## src/rtl/rll27_pkg.sv

```systemverilog
// -----------------------------------------------------------------------------
// rll27_pkg
// Shared definitions for the RLL(2,7) encoder/decoder pair: the seven
// prefix-free codewords, their decoded data groups, size constants, the
// {data, len} result type, the decoder FSM state type and the combinational
// codeword matcher.
// Ports: none (package).
// -----------------------------------------------------------------------------
package rll27_pkg;

    localparam int CODE_MAX_LEN = 8;
    localparam int DATA_MAX_LEN = 4;

    // Decoded group: right-aligned data, len = 2/3/4, len = 0 means "no match".
    typedef struct packed {
        logic [DATA_MAX_LEN-1:0] data;
        logic [2:0]              len;
    } rll27_result_t;

    typedef enum logic {
        ST_IDLE = 1'b0,
        ST_ACC  = 1'b1
    } rll27_state_t;

    // Codewords as transition bits, right-aligned in CODE_MAX_LEN bits.
    localparam logic [CODE_MAX_LEN-1:0] CW_10   = 8'b0000_0100;
    localparam logic [CODE_MAX_LEN-1:0] CW_11   = 8'b0000_1000;
    localparam logic [CODE_MAX_LEN-1:0] CW_000  = 8'b0000_0100;
    localparam logic [CODE_MAX_LEN-1:0] CW_010  = 8'b0010_0100;
    localparam logic [CODE_MAX_LEN-1:0] CW_011  = 8'b0000_1000;
    localparam logic [CODE_MAX_LEN-1:0] CW_0010 = 8'b0010_0100;
    localparam logic [CODE_MAX_LEN-1:0] CW_0011 = 8'b0000_1000;

    // Matching data groups.
    localparam rll27_result_t RES_10   = '{data: 4'b0010, len: 3'd2};
    localparam rll27_result_t RES_11   = '{data: 4'b0011, len: 3'd2};
    localparam rll27_result_t RES_000  = '{data: 4'b0000, len: 3'd3};
    localparam rll27_result_t RES_010  = '{data: 4'b0010, len: 3'd3};
    localparam rll27_result_t RES_011  = '{data: 4'b0011, len: 3'd3};
    localparam rll27_result_t RES_0010 = '{data: 4'b0010, len: 3'd4};
    localparam rll27_result_t RES_0011 = '{data: 4'b0011, len: 3'd4};

    // Several codewords share the same right-aligned value (e.g. 0100 and
    // 000100), so the accumulated bit count is what tells them apart.
    // Odd counts never match.
    function automatic rll27_result_t rll27_match(input logic [CODE_MAX_LEN-1:0] code,
                                                  input logic [3:0]              n);
        rll27_result_t r;
        r = '0;
        case (n)
            4'd4: begin
                if (code == CW_10)      r = RES_10;
                else if (code == CW_11) r = RES_11;
            end
            4'd6: begin
                if (code == CW_000)      r = RES_000;
                else if (code == CW_010) r = RES_010;
                else if (code == CW_011) r = RES_011;
            end
            4'd8: begin
                if (code == CW_0010)      r = RES_0010;
                else if (code == CW_0011) r = RES_0011;
            end
            default: r = '0;
        endcase
        return r;
    endfunction

endpackage

```

## src/rtl/rll27_nrzi_rx.sv

```systemverilog
// -----------------------------------------------------------------------------
// rll27_nrzi_rx
// NRZI receive front end: turns channel levels into transition bits
// (level change = 1, no change = 0) by remembering the last accepted level.
// Ports:
//   clk_i        in   clock
//   ari          in   synchronous active-low reset (last_level -> 0)
//   chan_i       in   channel level
//   chan_valid_i in   qualifies chan_i
//   t            out  transition bit for the current sample
//   t_valid      out  t is meaningful this cycle
// -----------------------------------------------------------------------------
module rll27_nrzi_rx (
    input  logic clk_i,
    input  logic ari,
    input  logic chan_i,
    input  logic chan_valid_i,
    output logic t,
    output logic t_valid
);

    logic last_level;

    always_ff @(posedge clk_i) begin
        if (!ari) begin
            last_level <= 1'b0;
        end else if (chan_valid_i) begin
            last_level <= chan_i;
        end
    end

    assign t       = chan_i ^ last_level;
    assign t_valid = chan_valid_i;

endmodule

```

## src/rtl/rll27_decoder.sv

```systemverilog
// -----------------------------------------------------------------------------
// rll27_decoder
// RLL(2,7) receive decoder. NRZI levels become transition bits, which are
// accumulated MSB-first and matched against the prefix-free codeword set on
// every even bit count. Each match produces one registered data-group strobe;
// eight bits without a match produce an error strobe and bump a saturating
// error counter.
// Ports:
//   clk_i        in   clock
//   ari          in   synchronous active-low reset
//   chan_i       in   channel level (NRZI)
//   chan_valid_i in   qualifies chan_i; low cycles hold all state
//   data_o       out  decoded group, right-aligned (first bit at data_o[len_o-1])
//   len_o        out  group length 2/3/4, 0 when valid_o is low
//   valid_o      out  one-cycle strobe for data_o/len_o
//   err_o        out  one-cycle strobe, 8 bits with no codeword match
//   err_cnt_o    out  saturating count of err_o pulses
// -----------------------------------------------------------------------------
module rll27_decoder
    import rll27_pkg::*;
#(
    parameter int ERR_CNT_W = 8
) (
    input  logic                 clk_i,
    input  logic                 ari,
    input  logic                 chan_i,
    input  logic                 chan_valid_i,
    output logic [3:0]           data_o,
    output logic [2:0]           len_o,
    output logic                 valid_o,
    output logic                 err_o,
    output logic [ERR_CNT_W-1:0] err_cnt_o
);

    function automatic logic [ERR_CNT_W-1:0] sat_inc(input logic [ERR_CNT_W-1:0] v);
        return (&v) ? v : v + ERR_CNT_W'(1);
    endfunction

    logic t_p0;
    logic vld_p0;

    rll27_nrzi_rx u_nrzi_rx (
        .clk_i        (clk_i),
        .ari          (ari),
        .chan_i       (chan_i),
        .chan_valid_i (chan_valid_i),
        .t            (t_p0),
        .t_valid      (vld_p0)
    );

    // ---- stage p0: transition bit joins the accumulated word ----
    // Only seven bits are ever stored: the eighth bit always ends the word
    // (match or error), so it is consumed combinationally and never held.
    rll27_state_t                  state;
    logic [3:0]                    cnt;
    logic [CODE_MAX_LEN-2:0]       code_sr;
    logic [CODE_MAX_LEN-1:0]       sr_nxt;
    logic [3:0]                    cnt_nxt;
    rll27_result_t                 match;

    always_comb begin
        sr_nxt  = '0;
        cnt_nxt = 4'd1;
        if (state == ST_ACC) begin
            sr_nxt  = {code_sr, t_p0};
            cnt_nxt = cnt + 4'd1;
        end else begin
            sr_nxt  = {{(CODE_MAX_LEN-1){1'b0}}, t_p0};
        end
        match = rll27_match(sr_nxt, cnt_nxt);
    end

    // ---- stage p1: registered strobes, counter/shift-register update ----
    always_ff @(posedge clk_i) begin
        if (!ari) begin
            state     <= ST_IDLE;
            cnt       <= '0;
            code_sr   <= '0;
            data_o    <= '0;
            len_o     <= '0;
            valid_o   <= 1'b0;
            err_o     <= 1'b0;
            err_cnt_o <= '0;
        end else begin
            valid_o <= 1'b0;
            err_o   <= 1'b0;
            data_o  <= '0;
            len_o   <= '0;
            if (vld_p0) begin
                if (match.len != 3'd0) begin
                    data_o  <= match.data;
                    len_o   <= match.len;
                    valid_o <= 1'b1;
                    state   <= ST_IDLE;
                    cnt     <= '0;
                    code_sr <= '0;
                end else if (cnt_nxt == 4'(CODE_MAX_LEN)) begin
                    // Drop the word; last_level is kept so parsing resyncs
                    // on the very next sample.
                    err_o     <= 1'b1;
                    err_cnt_o <= sat_inc(err_cnt_o);
                    state     <= ST_IDLE;
                    cnt       <= '0;
                    code_sr   <= '0;
                end else begin
                    state   <= ST_ACC;
                    cnt     <= cnt_nxt;
                    code_sr <= sr_nxt[CODE_MAX_LEN-2:0];
                end
            end
        end
    end

endmodule

```

## config.mk

```make
export PLATFORM = asap7
export DESIGN_NAME = rll27_decoder
export DESIGN_NICKNAME = d
export VERILOG_FILES = /design/src/rtl/rll27_pkg.sv /design/src/rtl/rll27_nrzi_rx.sv /design/src/rtl/rll27_decoder.sv
export SDC_FILE = /design/constraint.sdc
export NUM_CORES = 1
export LEC_CHECK = 0
export BUFFER_PORTS_ARGS = -buffer_cell BUFx2_ASAP7_75t_R
export CORE_MARGIN = 1.2
export CORE_UTILIZATION = 40
export CORNER = BC
export DETAILED_ROUTE_END_ITERATION = 16
export PLACE_DENSITY = 0.71
export SETUP_SLACK_MARGIN = 40.0
export SLEW_MARGIN = 10
export SYNTH_ARGS = -nofsm -noshare
export SYNTH_HDL_FRONTEND = slang
export SYNTH_SLANG_ARGS = --single-unit
```

## constraint.sdc

```tcl
# times in ps, capacitances in fF
create_clock -name clk_i -period 330 [get_ports clk_i]
set_input_delay 16.5 -clock clk_i [delete_from_list [all_inputs] [get_ports clk_i]]
set_output_delay 16.5 -clock clk_i [all_outputs]
set_load 0.5 [all_outputs]
```

==> results of run 1 <==
-- logic make-up after synthesis --
family / synth area share
AND/OR/NAND/NOR: 0.285
AO/OA/AOI/OAI: 0.200
buffers and inverters: 0.0900
flip-flops: 0.406
XOR/XNOR: 0.0167
other: 0.00218
-- cell usage in the layout (no fill, tap or decap), types with 4 or more instances in the layout --
cell	Yosys	layout
DFFHQNx1	28	28
INVx1	25	25
BUFx2	5	23
AND3x1	14	14
AO21x1	14	14
NAND2x1	9	9
AND4x2	8	8
OAI22x1	8	8
AND2x2	6	6
OA211x2	5	5
NOR2x1	5	5
OR3x1	4	4
-- worst min path at each step --
stage                     startpoint           end  slack (ps)  depth (start not counted)
after floorplan                  ari       valid_o          26                          2
after CTS                        ari  err_cnt_o[3]           4                          2
final                            ari  err_cnt_o[3]           7                          2
after global placement    code_sr[6]    code_sr[6]          38                          1
after detailed placement  code_sr[6]    code_sr[6]          39                          1
after global routing             ari  err_cnt_o[1]           5                          2
-- routing by layer --
metal  vias to the layer above  share of wire
M1                         580              -
M2                         767           0.38
M3                          76           0.51
M4                          12          0.071
M5                           0          0.036
M6                           0              0
M7                           -              0
-- cell usage after synthesis --
cell	count	area (um^2)
AND2x2	6	0.525
AND3x1	14	1.22
AND3x2	1	0.102
AND4x1	2	0.204
AND4x2	8	0.933
AND5x1	2	0.233
AND5x2	1	0.292
AO21x1	14	1.22
AO32x1	3	0.350
AOI211x1	2	0.350
BUFx2	5	0.365
BUFx3	1	0.0875
BUFx4f	1	0.117
BUFx6f	1	0.146
DFFHQNx1	28	8.16
INVx1	25	1.09
NAND2x1	9	0.787
NOR2x1	5	0.437
NOR3x1	1	0.160
OA211x2	5	0.583
OA21x2	1	0.102
OAI21x1	2	0.233
OAI22x1	8	1.17
OR2x2	2	0.175
OR3x1	4	0.350
OR4x1	3	0.306
TIELOx1	1	0.0437
XOR2x1	1	0.175
XOR2x2	1	0.160
-- sequential cells by signal, summed over array words and instances, names as in the netlist --
name and flops:
cnt 4, state 1, code_sr 7, len_o 3, data_o 2, err_cnt_o 8
err_o 1, valid_o 1, u_nrzi_rx.last_level 1
-- stage by stage --
stage          std cells   util  hold WS, ps
4_1_cts              225  0.480         4.36
3_3_place_gp         219  0.470         37.6
3_5_place_dp         219  0.470         38.9
6_report             225  0.480         6.74
5_1_grt              225  0.480         5.41
2_1_floorplan        158      -         25.7
-- report_power, final --
group | switching [mW] | internal (mW) | leakage [nW]
Combinational | 0.00912 | 0.00568 | 8.95
Sequential | 0.00327 | 0.129 | 4.60
Clock | 0.0382 | 0.0198 | 0.217
Total | 0.0506 | 0.154 | 13.8
-- layout make-up --
type	instances	area (um^2)	area share
repair buffers	21	1.55	0.0679
well taps	50	1.46	0.0641
clock buffers	4	0.335	0.0147
multi-input cells	95	10.1	0.443
inverters	25	1.09	0.0480
tie cells	2	0.0875	0.00384
flip-flops and latches	28	8.16	0.359
-- worst max-delay path: stages, from the launching register on --
cell	delay [ps]
DFFHQNx1	66
INVx1	38
AND5x2	36
AO32x1	25
AOI211x1	16
BUFx3	27
NAND2x1	18
AND3x2	22
-- timing repair --
item / CTS / global route
hold buffers: 2 / 0
setup endpoints to repair: 0 / 0
hold endpoints to repair: 7 / 0
setup buffers: 0 / 0
resized for setup: 0 / 0
==> results.cfg, run 1 <==
[clock_tree]
cts-buffers-inserted = 3
ctsHtreeMaxLevel = 1
clk_latency_ps = 39
cts_sinks = 28
clkTransAtPathRegs_ps = 34
clockBufferDepth = 2
cts_tree = done
clock-root-buffer = BUFx2

[sta]
setup_viol = 0
fin_crit_ps = 263
period_share = 0.796
tightest_slew_ps = 86.9
finClkSkew_ps = 3.60
drv_slew = 0
finalHoldViolCount = 0
rsz0062_at_grt = no
setup_tns_ps = 0
slew_headroom = 0.728
fin_ws_ps = 67.4
clock.fmax_ghz = 3.81

[power_and_ir_drop]
p_leak_nw = 13.8
fin_total_pwr_uw = 205
power_density_nw_per_um2 = 9010
peakVddDrop_v = 0.00223

[global_routing]
use_m3 = 0.100
grt_pass1_wl_um = 580
grt_pass1_vias = 1372
busiest_layer = M2
grtUsageTotal = 0.0489
grt_max_degree = 21
overflow = 0
use_m4 = 0.0119
m2_usage = 0.101

[critical_path]
criticalPathCategory = reg -> reg
cp-start-kind = register
crit_fanout = 17
crit_end = err_cnt_o[4]
worstPathArrival_ps = 292
r2r_slack_ps = 67
required_ps = 360
critPathLaunch = state
r2r_start = state
r2r-end = err_cnt_o[4]
r2r_cells = 7
crit_path_end_kind = register

[detailed_routing]
wl_m4_um = 24
drc = 0
vias_per_cell = 6.38
wl_m3_um = 171
first_iter_violations = 57
first_pass_iters = 2
vias = 1435
ant_nets = 0
wl_m2_um = 130
totalWireLength_um = 338
routedWlPerCell_um = 1.50

[layout]
antenna_cells = 0
final_area_um2 = 22.8
n_fill_cell = 263
area_growth_syn_to_layout_pct = 13.3
final_layout_size_suffix_gt1_frac = 0.286
finalNetCount = 180

[status]
outcome = finished clean

[logic_synthesis]
ys_ff_latch = 28
postSynthCellCount = 157
synth.cell_area_um2 = 20.1
ys_types = 29
yosysWarnings = 1
ys_seq_area_frac = 0.406
avgSynthCellArea_um2 = 0.128

[floorplan]
die_w_um = 9.49
initial_core_util = 0.424
num_rows = 25
io_pins = 21
die_area_um2 = 90.0
core_um2 = 47.4
die_height_um = 9.49

[placed_design]
dp_hpwl_um = 262
gp_congestion = 0.481
dp_slack_ps = 71.6
place_area_um2 = 22.3
io_buffers = 18

[worst_hold_path]
min_path_type = in -> reg

[run]
maxCapViolCount = 0
No activity file was read; power rests on OpenSTA's default activity.
==> run 2, diff against run 1 <==
PLACE_DENSITY = 0.73   (was 0.71)
clock period = 230 ps   (was 330 ps; I/O delays follow)
==> run 2 against run 1 <==
Effect of this change:
- critical path type unchanged
- total power increased by 46%
- clock power increased by 43%
- first-iteration DRC count increased by 14%
==> results.cfg, run 2 (synthesized netlist as in run 1, its figures left out) <==
[status]
outcome = finished clean

[power_and_ir_drop]
p_leak_nw = 17.0
peakVddDrop_v = 0.00341
power_density_nw_per_um2 = 12000
switching_share = 0.247
switchingPower_uw = 74.0
pwr-share-clk = 0.277
internal_power_uw = 226
combPwrFrac = 0.096
seqPwrFrac = 0.627

[layout]
top_regs = err_cnt_o x8, code_sr x7, cnt x4
layout.area.seq_um2 = 8.18
largest_register = err_cnt_o
mostFrequentLayoutCells = DFFHQNx1 (27), INVx1 (25), BUFx2 (23)
area_growth_syn_to_layout_pct = 24.4
final_layout_size_suffix_gt1_frac = 0.393
finalNetCount = 201
final_common_cell = DFFHQNx1
final_core_util = 0.527
multi_input_area_um2 = 10.3
largest_register_ffs = 8
n_fill_cell = 246
antenna_cells = 0

[detailed_routing]
highest_layer = M5
drc = 0
routedWlPerCell_um = 1.54
first_iter_violations = 65
ant_nets = 0
first_pass_iters = 4
wl_m2_um = 142
wl_m3_um = 192
vias = 1517
vias_per_cell = 6.17
wl_m4_um = 31
totalWireLength_um = 378

[sta]
hold_slack_ps = 1.49
setup_viol = 0
tightest_slew_ps = 86.7
finClkSkew_ps = 3.82
setup_tns_ps = 0
rsz0062_at_grt = yes
period_share = 0.980
slew_headroom = 0.729
fin_crit_ps = 225
finalHoldViolCount = 0
clock.fmax_ghz = 4.44
drv_slew = 0
fin_ws_ps = 4.53

[critical_path]
critical_path.cell_chain = XOR2x1 > OA211x2 > AO32x1 > AOI211x1 > BUFx3 > BUFx6f > AND4x2 > AO21x1
required_ps = 260
crit_path_end_kind = register
cp-start-kind = register
criticalPathCategory = reg -> reg
critPathMaxStageDelay_ps = 47
worstPathArrival_ps = 255
cp_slowest_cell = DFFHQNx1
crit_fanout = 5
r2r_cells = 8

[floorplan]
initial_core_util = 0.424
core_um2 = 47.4
num_rows = 25
io_pins = 21
die_height_um = 9.49
die_w_um = 9.49
die_area_um2 = 90.0

[placed_design]
gp_congestion = 0.477
io_buffers = 18
dp_slack_ps = 8.77
dp_hpwl_um = 262

[clock_tree]
cts_tree = done
clock-root-buffer = BUFx2
clk_latency_ps = 38
ctsHtreeMaxLevel = 1
clockBufferDepth = 2
clkTransAtPathRegs_ps = 35
cts_sinks = 28
cts-buffers-inserted = 3

[worst_hold_path]
min_path_type = in -> reg
whs_path_depth = 2

[global_routing]
overflow = 0
grt_pass1_vias = 1492
grt_pass1_wl_um = 619
grtUsageTotal = 0.0515
grt_max_degree = 21

[run]
maxCapViolCount = 0
run 2: changes by cell type in the layout (fill, tap and decap cells not counted), sizes merged:
cell,before,now
BUF,25,46
run 2: power groups by stage:
stage               clock, mW  combinational, mW  sequential, mW
floorplan                   0             0.0217           0.195
global placement            0             0.0226           0.195
detailed placement          0             0.0228           0.195
CTS                    0.0844             0.0270           0.188
global route           0.0895             0.0302           0.189
finish                 0.0832             0.0288           0.188
run 2: final cells by class:
cell class | count | area share
tie cells | 2 | 0.00350
flip-flops and latches | 28 | 0.327
inverters | 25 | 0.0438
repair buffers | 42 | 0.142
multi-input cells | 95 | 0.411
well taps | 50 | 0.0583
clock buffers | 4 | 0.0134
run 2: routing by layer:
metal,GRT usage,vias to the layer above
M6,0,0
M2,0.110,806
M7,0,-
M4,0.0105,13
M3,0.109,77
M1,-,621
M5,0.0190,0
run 2: final timing paths:
kind	to	slack, ps	start
worst min register to register	code_sr[1]	45	code_sr[0]
worst max register to register	err_cnt_o[5]	5	u_nrzi_rx.last_level
worst min-delay path	err_cnt_o[3]	1	ari
worst max-delay path	err_cnt_o[5]	5	u_nrzi_rx.last_level
run 2: worst max-delay path: cells and delay by family (launching register included):
kind            cells  cell delay, ps
compound gates      4              88
xor+xnor            1              23
buf+inv             2              31
flops               1              47
simple gates        1              25
run 2: repair_timing:
item                                    CTS  global route
gates resized for setup                   3             6
setup buffers                             9             5
hold endpoints to repair                  6             0
hold buffers                              2             0
endpoints found under the setup margin   18            20
pin swaps                                 3             9
gates cloned                              1             1
run 2: metrics by stage:
step	power, mW	cells	instance area, um^2
after floorplan	0.217	158	20.1
after global placement	0.218	224	22.8
after detailed placement	0.218	224	22.8
after CTS	0.300	240	24.2
after global routing	0.308	246	25.0
final	0.300	246	25.0
